## config.mk

```make
export PLATFORM = ihp-sg13g2
export DESIGN_NAME = serial_magcomp
export DESIGN_NICKNAME = d
export VERILOG_FILES = /design/src/rtl/serial_magcomp.sv
export SDC_FILE = /design/constraint.sdc
export NUM_CORES = 1
export LEC_CHECK = 0
export BUFFER_PORTS_ARGS = -buffer_cell sg13g2_buf_1
export CORE_AREA = 18 18 81 84
export CTS_CLUSTER_DIAMETER = 150
export DETAILED_ROUTE_END_ITERATION = 7
export DIE_AREA = 0 0 99 102
export GPL_ROUTABILITY_DRIVEN = 0
export HOLD_SLACK_MARGIN = 0.05
export MAX_ROUTING_LAYER = Metal4
export PLACE_DENSITY_LB_ADDON = 0.25
export SLEW_MARGIN = 15
export SYNTH_ARGS = -nofsm -noshare
export SYNTH_HDL_FRONTEND = slang
export SYNTH_SLANG_ARGS = --single-unit
```

## constraint.sdc

```tcl
create_clock -name clk -period 0.9 [get_ports clk]
set_input_delay 0.135 -clock clk [delete_from_list [all_inputs] [get_ports clk]]
set_output_delay 0.135 -clock clk [all_outputs]
set_load 0.02 [all_outputs]
```

## src/rtl/serial_magcomp.sv

```systemverilog
// Bit-serial unsigned magnitude comparator: operands arrive LSB-first, one bit pair per
// accepted beat; registered one-hot AGB/AEB/ALB flags update with a one-cycle DONE pulse.
module serial_magcomp #(
  parameter int unsigned WIDTH = 8
) (
  input  logic clk,
  input  logic rst,
  input  logic START,
  input  logic BIT_VALID,
  input  logic A_BIT,
  input  logic B_BIT,
  output logic BUSY,
  output logic DONE,
  output logic AGB,
  output logic AEB,
  output logic ALB
);

  localparam int unsigned CW = (WIDTH > 1) ? $clog2(WIDTH) : 1;

  localparam logic [0:0] IDLE  = 1'b0;
  localparam logic [0:0] SHIFT = 1'b1;

  localparam logic [1:0] REL_EQ = 2'd0;
  localparam logic [1:0] REL_GT = 2'd1;
  localparam logic [1:0] REL_LT = 2'd2;

  logic [0:0]    state;
  logic [CW-1:0] cnt;
  logic [1:0]    rel;
  logic [1:0]    rel_next;
  logic          last;

  // A later (more significant) differing bit always overrides the running relation.
  always_comb begin
    rel_next = rel;
    if (A_BIT && !B_BIT)
      rel_next = REL_GT;
    else if (!A_BIT && B_BIT)
      rel_next = REL_LT;
  end

  assign last = (cnt == CW'(WIDTH - 1));
  assign BUSY = (state == SHIFT);

  always_ff @(posedge clk or posedge rst) begin
    if (rst) begin
      state <= IDLE;
      cnt   <= '0;
      rel   <= REL_EQ;
      DONE  <= 1'b0;
      AGB   <= 1'b0;
      AEB   <= 1'b1;
      ALB   <= 1'b0;
    end else begin
      DONE <= 1'b0;
      case (state)
        IDLE: begin
          if (START) begin
            state <= SHIFT;
            cnt   <= '0;
            rel   <= REL_EQ;
          end
        end
        SHIFT: begin
          if (BIT_VALID) begin
            rel <= rel_next;
            if (last) begin
              // Counter is cleared instead of incremented so it never wraps.
              cnt   <= '0;
              state <= IDLE;
              DONE  <= 1'b1;
              AGB   <= (rel_next == REL_GT);
              AEB   <= (rel_next == REL_EQ);
              ALB   <= (rel_next == REL_LT);
            end else begin
              cnt <= cnt + CW'(1);
            end
          end
        end
        default: state <= IDLE;
      endcase
    end
  end

endmodule

```

==> results of run 1 <==
## timing repair
action                     4_1_cts  5_1_grt
gates resized for setup          0        1
setup buffers                    0        1
setup endpoints to repair        0        3
## final timing paths
kind	to	slack (ns)	cells after the start
worst max-delay path	ALB$_DFFE_PP0P_	0.06	4
worst min-delay path	rel[0]$_DFFE_PP0P_	0.21	4
worst max register to register	ALB$_DFFE_PP0P_	0.06	4
worst min register to register	cnt[1]$_DFFE_PP0P_	0.31	1
max in group asynchronous	cnt[1]$_DFFE_PP0P_	0.48	3
min in group asynchronous	AEB$_DFFE_PP1P_	0.31	2
## area by class of cell
| cell class | instances | share of cell area [%] |
|---|---|---|
| Multi-Input combinational cell | 39 | 37.1 |
| Clock buffer | 3 | 2.51 |
| Inverter | 6 | 3.18 |
| Sequential cell | 10 | 45.3 |
| Timing Repair Buffer | 15 | 11.9 |
## power groups by stage
stage / Sequential, uW / Clock, uW / Combinational, uW
6_report: 941 / 156 / 417
3_5_place_dp: 950 / 0 / 413
3_3_place_gp: 947 / 0 / 422
2_1_floorplan: 967 / 0 / 261
4_1_cts: 938 / 163 / 416
5_1_grt: 959 / 182 / 473
## registers in the layout, indices dropped and copies added, names as in the netlist
name	flops
cnt	3
rel	2
AGB	1
ALB	1
DONE	1
BUSY	1
AEB	1
## per-layer routing
layer | global-route usage (%) | wire length, um
Metal5 | - | 0
Metal4 | 0 | 9
Metal3 | 4.38 | 744
Metal2 | 4.89 | 800
## cells in the final DEF (no fill, tap or decap)
cell,synthesis,final
a21o_1,1,1
a21oi_1,4,4
a22oi_1,3,3
and2_1,1,1
and3_1,1,1
buf_1,0,12
buf_2,0,5
buf_8,0,1
dfrbpq_1,10,9
dfrbpq_2,0,1
inv_1,5,5
inv_2,1,1
mux2_1,3,3
nand2_1,3,3
nand2_2,1,1
nand2b_1,5,5
nand4_1,1,1
nor2_1,4,4
nor2b_1,4,4
nor4_2,1,1
o21ai_1,6,6
or4_1,1,1
## per-stage QoR
step | std cells | setup slack [ns] | util [%] | total power (uW)
detailed placement | 69 | 0.0281 | 26.1 | 1360
floorplan | 55 | 0.00266 | - | 1230
global route | 73 | 0.0191 | 27.1 | 1610
finish | 73 | 0.0597 | 27.1 | 1510
global placement | 69 | 0.0446 | 26.1 | 1370
CTS | 72 | 0.00989 | 26.8 | 1520
## worst max-delay path: stages (launching register included)
cell,delay [ns]
dfrbpq_2,0.22
nand2_2,0.07
nor4_2,0.14
buf_2,0.13
mux2_1,0.16
## kinds of logic (layout without fill, tap and decap cells)
kind of cell    after synthesis  in the layout  synth area share, %
simple gates                 22             22                 22.9
compound gates               14             14                 14.7
flops                        10             10                 52.8
buf+inv                       6             24                 3.72
mux                           3              3                 5.87
==> results.sh, run 1 <==
export IMPL_hp_start="START"
export IMPL_ys_types=18
export IMPL_synth_most_common_cell="dfrbpq_1"
export IMPL_syn_to_final_growth_pct=17.0
export IMPL_slew_headroom_pct=93.0
export IMPL_grt_pass1_wl_um=2490
export IMPL_p_int_uw=1110
export IMPL_yosysWarningCount=1
export IMPL_die_h_um=102
export IMPL_die_x_um=99
export IMPL_antenna_cells=0
export IMPL_io_pins=11
export IMPL_p_leak_uw=0.187
export IMPL_grt_overflow=0
export IMPL_synth_area_um2=927
export IMPL_routed_wl_um=1550
export IMPL_io_buffers=10
export IMPL_grt_max_degree=9
export IMPL_fillCellCount=281
export IMPL_fanout_violations=0
export IMPL_hold_slack_ns=0.213
export IMPL_critical_path_class="register to register"
export IMPL_fin_area_mm2=0.00109
export IMPL_crit_path_start_kind="register"
export IMPL_dieArea_mm2=0.0101
export IMPL_cts_max_level=1
export IMPL_ir_drop_mv=3.84
export IMPL_drt_vias_per_instance=5.82
export IMPL_cp_max_fo=5
export IMPL_tapCellCount=0
export IMPL_synth_top_area_share_pct=52.8
export IMPL_worst_slew_pin_slew_ns=0.174
export IMPL_path_clk_slew_ns=0.06
export IMPL_cts_root_buf="buf_2"
export IMPL_arrival_ns=0.89
export IMPL_min_period_ns=0.840
export IMPL_required_ns=0.95
export IMPL_synth_seq_area_share_pct=52.8
export IMPL_hold_path_class="input port to register"
export IMPL_syn_nets=61
export IMPL_placed_area_mm2=0.00105
export IMPL_hold_violations=0
export IMPL_ys_ff_latch=10
export IMPL_first_iter_violations=20
export IMPL_layout_drive_gt1_share_pct=13.7
export IMPL_p_sw_share_pct=26.7
export IMPL_post_drt_wl_per_cell_um=21.3
export IMPL_cts_buffer_depth=2
export IMPL_clock_sinks=10
export IMPL_cts_buffers=3
export IMPL_fmax_mhz=1190
export IMPL_initial_core_util_pct=23.1
export IMPL_finalSetupViolations=0
export IMPL_fin_setup_tns_ns=0
export IMPL_synth_common_cells="dfrbpq_1 (10), o21ai_1 (6), inv_1 (5), nand2b_1 (5)"
export IMPL_status="finished clean"
export IMPL_hold_buffers=0
export IMPL_p_sw_uw=404
export IMPL_yosysTopAreaCell="dfrbpq_1"
export IMPL_vias=425
export IMPL_grt_use_total_pct=3.20
export IMPL_avgSynthCellArea_um2=16.9
export IMPL_clkLatencyLatePin_ns=0.16
export IMPL_first_pass_iters=3
export IMPL_syn_inst=55
export IMPL_critPathLaunch="cnt[0]$_DFFE_PP0P_"
export IMPL_power_frac_seq_pct=62.1
export IMPL_synth_area_leaders="dfrbpq_1 (53%), mux2_1 (5.9%), o21ai_1 (5.9%)"
export IMPL_drtAntennaViolNets=0
export IMPL_rsz0062_at_grt="false"
export IMPL_rows=17
export IMPL_first_global_vias=461
export IMPL_pwr_share_clk_pct=10.3
export IMPL_drc=0
export IMPL_pwr_share_comb_pct=27.6
export IMPL_dpl_hpwl_um=1240
export IMPL_coreArea_mm2=0.00401
export IMPL_multi_input_area_um2=403
export IMPL_r2r_start="cnt[0]$_DFFE_PP0P_"
export IMPL_critPathCaptureType="register"
export IMPL_timing_max_cap_violations=0
export IMPL_antenna_found_initial=0
export IMPL_fin_nets=81
export IMPL_power_density_mw_per_mm2=1400
export IMPL_skew_ns=0.00506
export IMPL_ys_flop_type="dfrbpq_1"
export IMPL_fin_crit_sh_pct=93.4
export IMPL_cts_tree="done"
export IMPL_drv_slew=0
export IMPL_seqCellArea_um2=492
(Power assumes the default switching activity.)
==> inputs of run 2 (changes only) <==
- RECOVER_POWER: unset -> 100
- clock period: 0.9 -> 1 ns (I/O delays scaled with it)
==> run 2 against run 1 <==
Net effect: wire length decreased by 2.7%; register-to-register slack gained 0.05 ns; sequential cell count did not move; first-iteration DRC count up 100%; non-clock buffer count decreased by 2; fmax down 5.8%; critical path depth down 1; clock skew fell by 0.0032 ns; sequential share of layout area grew 1.4 points; critical endpoint is now AEB$_DFFE_PP1P_; largest power group unchanged.
==> results.sh, run 2 (synthesized netlist as in run 1, its figures left out) <==
export IMPL_critical_path_class="register to register"
export IMPL_p_leak_uw=0.186
export IMPL_cp_slowest_cell="dfrbpq_1"
export IMPL_tapCellCount=0
export IMPL_coreArea_mm2=0.00401
export IMPL_first_pass_iters=2
export IMPL_skew_ns=0.00182
export IMPL_die_h_um=102
export IMPL_fin_area_mm2=0.00105
export IMPL_clock_sinks=10
export IMPL_largest_registers="cnt x3, rel x2"
export IMPL_fanout_violations=0
export IMPL_grt_use_total_pct=3.17
export IMPL_pwr_share_comb_pct=26.9
export IMPL_crit_path_start_kind="register"
export IMPL_cts_setup_buffers=0
export IMPL_arrival_ns=0.94
export IMPL_final_common_cell="buf_1"
export IMPL_required_ns=1.05
export IMPL_post_drt_wl_per_cell_um=21.3
export IMPL_hold_path_depth=3
export IMPL_metal3_length_um=684
export IMPL_ff2ff_setup_slack_ns=0.11
export IMPL_r2r_start="BUSY$_DFF_PP0_"
export IMPL_io_buffers=10
export IMPL_rows=17
export IMPL_largest_reg_flops=3
export IMPL_status="finished clean"
export IMPL_critPathBufInv=1
export IMPL_hold_buffers=0
export IMPL_power_frac_seq_pct=62.7
export IMPL_grt_pass1_wl_um=2460
export IMPL_drv_slew=0
export IMPL_min_period_ns=0.892
export IMPL_pwr_share_clk_pct=10.3
export IMPL_hold_violations=0
export IMPL_timing_max_cap_violations=0
export IMPL_clkLatencyLatePin_ns=0.16
export IMPL_grt_max_degree=9
export IMPL_slew_headroom_pct=89.2
export IMPL_fin_crit_sh_pct=89.2
export IMPL_placed_cells=68
export IMPL_cp_top_family="flip-flops"
export IMPL_worst_slew_pin_slew_ns=0.271
export IMPL_power_density_mw_per_mm2=1290
export IMPL_fin_nets=79
export IMPL_cts_tree="done"
export IMPL_ctsResizeCount=0
export IMPL_path_clk_slew_ns=0.06
export IMPL_antenna_cells=0
export IMPL_final_cell_mix="buf_1 (13), dfrbpq_1 (10), o21ai_1 (6)"
export IMPL_first_global_vias=433
export IMPL_p_sw_share_pct=26.9
export IMPL_initial_core_util_pct=23.1
export IMPL_cts_buffers=3
export IMPL_worstPathCellList="inv_2 > nor4_2 > mux2_1"
export IMPL_min_to="DONE$_DFF_PP0_"
export IMPL_grt_overflow=0
export IMPL_die_x_um=99
export IMPL_vias=413
export IMPL_hold_path_class="input port to register"
export IMPL_dieArea_mm2=0.0101
export IMPL_hp_start="BIT_VALID"
export IMPL_first_iter_violations=40
export IMPL_rsz0062_at_grt="false"
export IMPL_p_sw_uw=363
export IMPL_largest_register="cnt"
export IMPL_top_layer="Metal3"
export IMPL_cts_max_level=1
export IMPL_fmax_mhz=1120
export IMPL_p_int_uw=986
export IMPL_drt_vias_per_instance=5.82
export IMPL_fin_setup_tns_ns=0
export IMPL_routed_wl_um=1510
export IMPL_drc=0
export IMPL_dr_wl_metal4_um=0
export IMPL_rr_worst_depth=3
export IMPL_antenna_found_initial=0
export IMPL_cts_root_buf="buf_2"
export IMPL_layout_drive_gt1_share_pct=8.45
export IMPL_final_util_pct=26.2
export IMPL_worstReg2RegEnd="AEB$_DFFE_PP1P_"
export IMPL_wl_metal2_um=827
export IMPL_hold_slack_ns=0.219
export IMPL_ir_drop_mv=4.37
export IMPL_layoutNonFillerInstCount=71
export IMPL_cts_buffer_depth=2
export IMPL_syn_to_final_growth_pct=13.1
export IMPL_io_pins=11
export IMPL_fillCellCount=290
export IMPL_drtAntennaViolNets=0
export IMPL_dpl_hpwl_um=1240
export IMPL_cpPeakStageDelay_ns=0.25
export IMPL_placed_area_mm2=0.00102
export IMPL_finalSetupViolations=0
export IMPL_cp_max_fo=6
export IMPL_critPathCaptureType="register"
-- run 2: changes by cell type in the layout (fill, tap and decap cells not counted), sizes merged --
cell	previous run	this run
buf	18	16
-- run 2: worst reg2reg max path: stages (launching register included) --
cell,delay [ns]
dfrbpq_1,0.25
inv_2,0.06
nor4_2,0.25
mux2_1,0.22
-- run 2: layout make-up --
class                           instances  area, um2  area share [%]
Sequential cell                        10        490            46.7
Multi-Input combinational cell         39        403            38.4
Timing Repair Buffer                   13       94.3            9.00
Inverter                                6       34.5            3.29
Clock buffer                            3       27.2            2.60
-- run 2: metal layers --
metal   vias to the layer above  global-route usage, %
Metal4                        0                      0
Metal2                      184                   5.50
Metal1                      229                      -
Metal3                        0                   3.83
Metal5                        -                      -
-- run 2: worst max-delay path by stage --
stage,cells after the start,to,slack (ns),startpoint
2_1_floorplan,3,AGB$_DFFE_PP0P_,0.10,BUSY$_DFF_PP0_
3_5_place_dp,3,AEB$_DFFE_PP1P_,0.11,BUSY$_DFF_PP0_
4_1_cts,3,AEB$_DFFE_PP1P_,0.09,BUSY$_DFF_PP0_
5_1_grt,4,cnt[0]$_DFFE_PP0P_,0.007,BUSY$_DFF_PP0_
6_report,3,AEB$_DFFE_PP1P_,0.11,BUSY$_DFF_PP0_
3_3_place_gp,4,rel[1]$_DFFE_PP0P_,0.12,BUSY$_DFF_PP0_
-- run 2: stage by stage --
stage          worst slack [ns]  total power, uW
2_1_floorplan             0.103             1110
3_3_place_gp              0.124             1220
3_5_place_dp              0.106             1220
4_1_cts                  0.0870             1360
5_1_grt                 0.00677             1430
6_report                  0.108             1350
-- run 2: power by group through the flow --
stage | sequential, uW | clock [uW] | combinational [uW]
floorplan | 871 | 0 | 235
global placement | 856 | 0 | 367
detailed placement | 858 | 0 | 363
CTS | 846 | 142 | 368
global route | 861 | 158 | 407
finish | 846 | 140 | 363
==> inputs of run 3 (changes only) <==
- clock period: 1 -> 0.85 ns (I/O delays scaled with it)
==> run 3 against run 2 <==
Net effect: register-to-register slack worse by 0.05 ns; clock-buffer cell count is 1 higher; combinational power up 40%; final cell count grew 15%; design area is 8.1% higher; sequential power rose by 14%; critical path type unchanged.
==> results.sh, run 3 (synthesized netlist as in run 1, its figures left out) <==
export IMPL_path_clk_slew_ns=0.07
export IMPL_drtAntennaViolNets=0
export IMPL_die_x_um=99
export IMPL_critical_path_class="register to register"
export IMPL_die_h_um=102
export IMPL_hold_path_class="input port to register"
export IMPL_timing_max_cap_violations=0
export IMPL_drt_vias_per_instance=5.29
export IMPL_antenna_found_initial=0
export IMPL_r2r_start="cnt[0]$_DFFE_PP0P_"
export IMPL_worstReg2RegEnd="AEB$_DFFE_PP1P_"
export IMPL_drc=0
export IMPL_routed_wl_um=1680
export IMPL_io_pins=11
export IMPL_power_density_mw_per_mm2=1470
export IMPL_final_cell_mix="buf_1 (22), dfrbpq_1 (9), o21ai_1 (6)"
export IMPL_clkLatencyLatePin_ns=0.16
export IMPL_critPathLaunch="cnt[0]$_DFFE_PP0P_"
export IMPL_initial_core_util_pct=23.1
export IMPL_critPathCaptureType="register"
export IMPL_cp_max_fo=5
export IMPL_syn_to_final_growth_pct=22.3
export IMPL_cts_max_level=1
export IMPL_hold_violations=0
export IMPL_antenna_cells=0
export IMPL_ctsResizeCount=0
export IMPL_fin_crit_sh_pct=93.5
export IMPL_crit_path_start_kind="register"
export IMPL_status="finished clean"
export IMPL_first_global_vias=457
export IMPL_drv_slew=0
export IMPL_grt_overflow=0
export IMPL_first_iter_violations=5
export IMPL_fmax_mhz=1260
export IMPL_final_common_cell="buf_1"
export IMPL_arrival_ns=0.84
export IMPL_rr_worst_depth=4
export IMPL_hp_start="B_BIT"
export IMPL_fin_area_mm2=0.00113
export IMPL_fin_nets=89
export IMPL_placed_area_mm2=0.00110
export IMPL_vias=434
export IMPL_grt_use_total_pct=3.37
export IMPL_cts_root_buf="buf_2"
export IMPL_layout_drive_gt1_share_pct=11.0
export IMPL_fillCellCount=275
export IMPL_tapCellCount=0
export IMPL_fanout_violations=0
export IMPL_p_leak_uw=0.184
export IMPL_required_ns=0.90
export IMPL_finalSetupViolations=0
export IMPL_cts_buffers=3
export IMPL_largest_register="cnt"
export IMPL_largest_reg_flops=3
export IMPL_first_pass_iters=3
export IMPL_io_buffers=10
export IMPL_hold_path_depth=3
export IMPL_min_period_ns=0.795
export IMPL_largest_registers="cnt x3, rel x2"
export IMPL_worst_slew_pin_slew_ns=0.167
export IMPL_grt_max_degree=9
export IMPL_crit_end="AEB$_DFFE_PP1P_"
export IMPL_ff2ff_setup_slack_ns=0.06
export IMPL_dieArea_mm2=0.0101
export IMPL_rsz0062_at_grt="false"
export IMPL_slew_headroom_pct=93.4
export IMPL_dpl_hpwl_um=1330
export IMPL_ir_drop_mv=7.45
export IMPL_coreArea_mm2=0.00401
export IMPL_rows=17
export IMPL_cts_tree="done"
export IMPL_clock_sinks=10
export IMPL_cts_buffer_depth=2
export IMPL_fin_setup_tns_ns=0
export IMPL_grt_pass1_wl_um=2690
export IMPL_skew_ns=0.00651
export IMPL_post_drt_wl_per_cell_um=20.5
-- run 3: cell count changes in the layout (fill, tap and decap cells not counted), sizes merged --
cell / before / now
buf: 16 / 27
-- run 3: power by group --
part / total (uW) / internal [uW] / switching (uW)
Combinational: 508 / 237 / 272
Sequential: 968 / 893 / 74.8
Clock: 188 / 83.5 / 105
-- run 3: worst max-delay path: stages, from the launching register on --
cell      delay, ns
dfrbpq_1       0.20
nand2_2        0.06
nor4_2         0.13
buf_2          0.13
mux2_1         0.16
-- run 3: area by class of cell --
| type | instances | area [um2] | share of cell area (%) |
|---|---|---|---|
| clock buffers | 4 | 34.5 | 3.04 |
| flip-flops and latches | 10 | 492 | 43.4 |
| multi-input cells | 39 | 403 | 35.5 |
| repair buffers | 23 | 171 | 15.0 |
| inverters | 6 | 34.5 | 3.04 |
-- run 3: per-stage QoR --
step | setup slack [ns] | total power (uW) | hold WS [ns] | util, % | std cells
after floorplan | 0.0235 | 1300 | 0.236 | - | 55
after global routing | 0.000721 | 1760 | 0.204 | 28.3 | 82
after detailed placement | 0.00125 | 1490 | 0.311 | 27.4 | 76
final | 0.0553 | 1660 | 0.200 | 28.3 | 82
after global placement | 0.0271 | 1490 | 0.309 | 27.4 | 76
after CTS | 0.0455 | 1690 | 0.197 | 28.7 | 82
-- run 3: worst min-delay path by stage --
stage | end
after floorplan | cnt[0]$_DFFE_PP0P_
after global placement | AGB$_DFFE_PP0P_
after detailed placement | AEB$_DFFE_PP1P_
after CTS | rel[1]$_DFFE_PP0P_
after global routing | rel[1]$_DFFE_PP0P_
final | rel[1]$_DFFE_PP0P_
-- run 3: per-layer routing --
| layer | up-vias | routed length (um) | GRT usage (%) |
|---|---|---|---|
| Metal2 | 183 | 926 | 5.92 |
| Metal3 | 0 | 756 | 4.01 |
| Metal5 | - | 0 | - |
| Metal4 | 0 | 0 | 0 |
| Metal1 | 251 | - | - |
-- run 3: repair_timing --
| item | in CTS | in global routing |
|---|---|---|
| endpoints found under the setup margin | 1 | 0 |
| hold buffers | 0 | 0 |
| setup buffers | 2 | 0 |
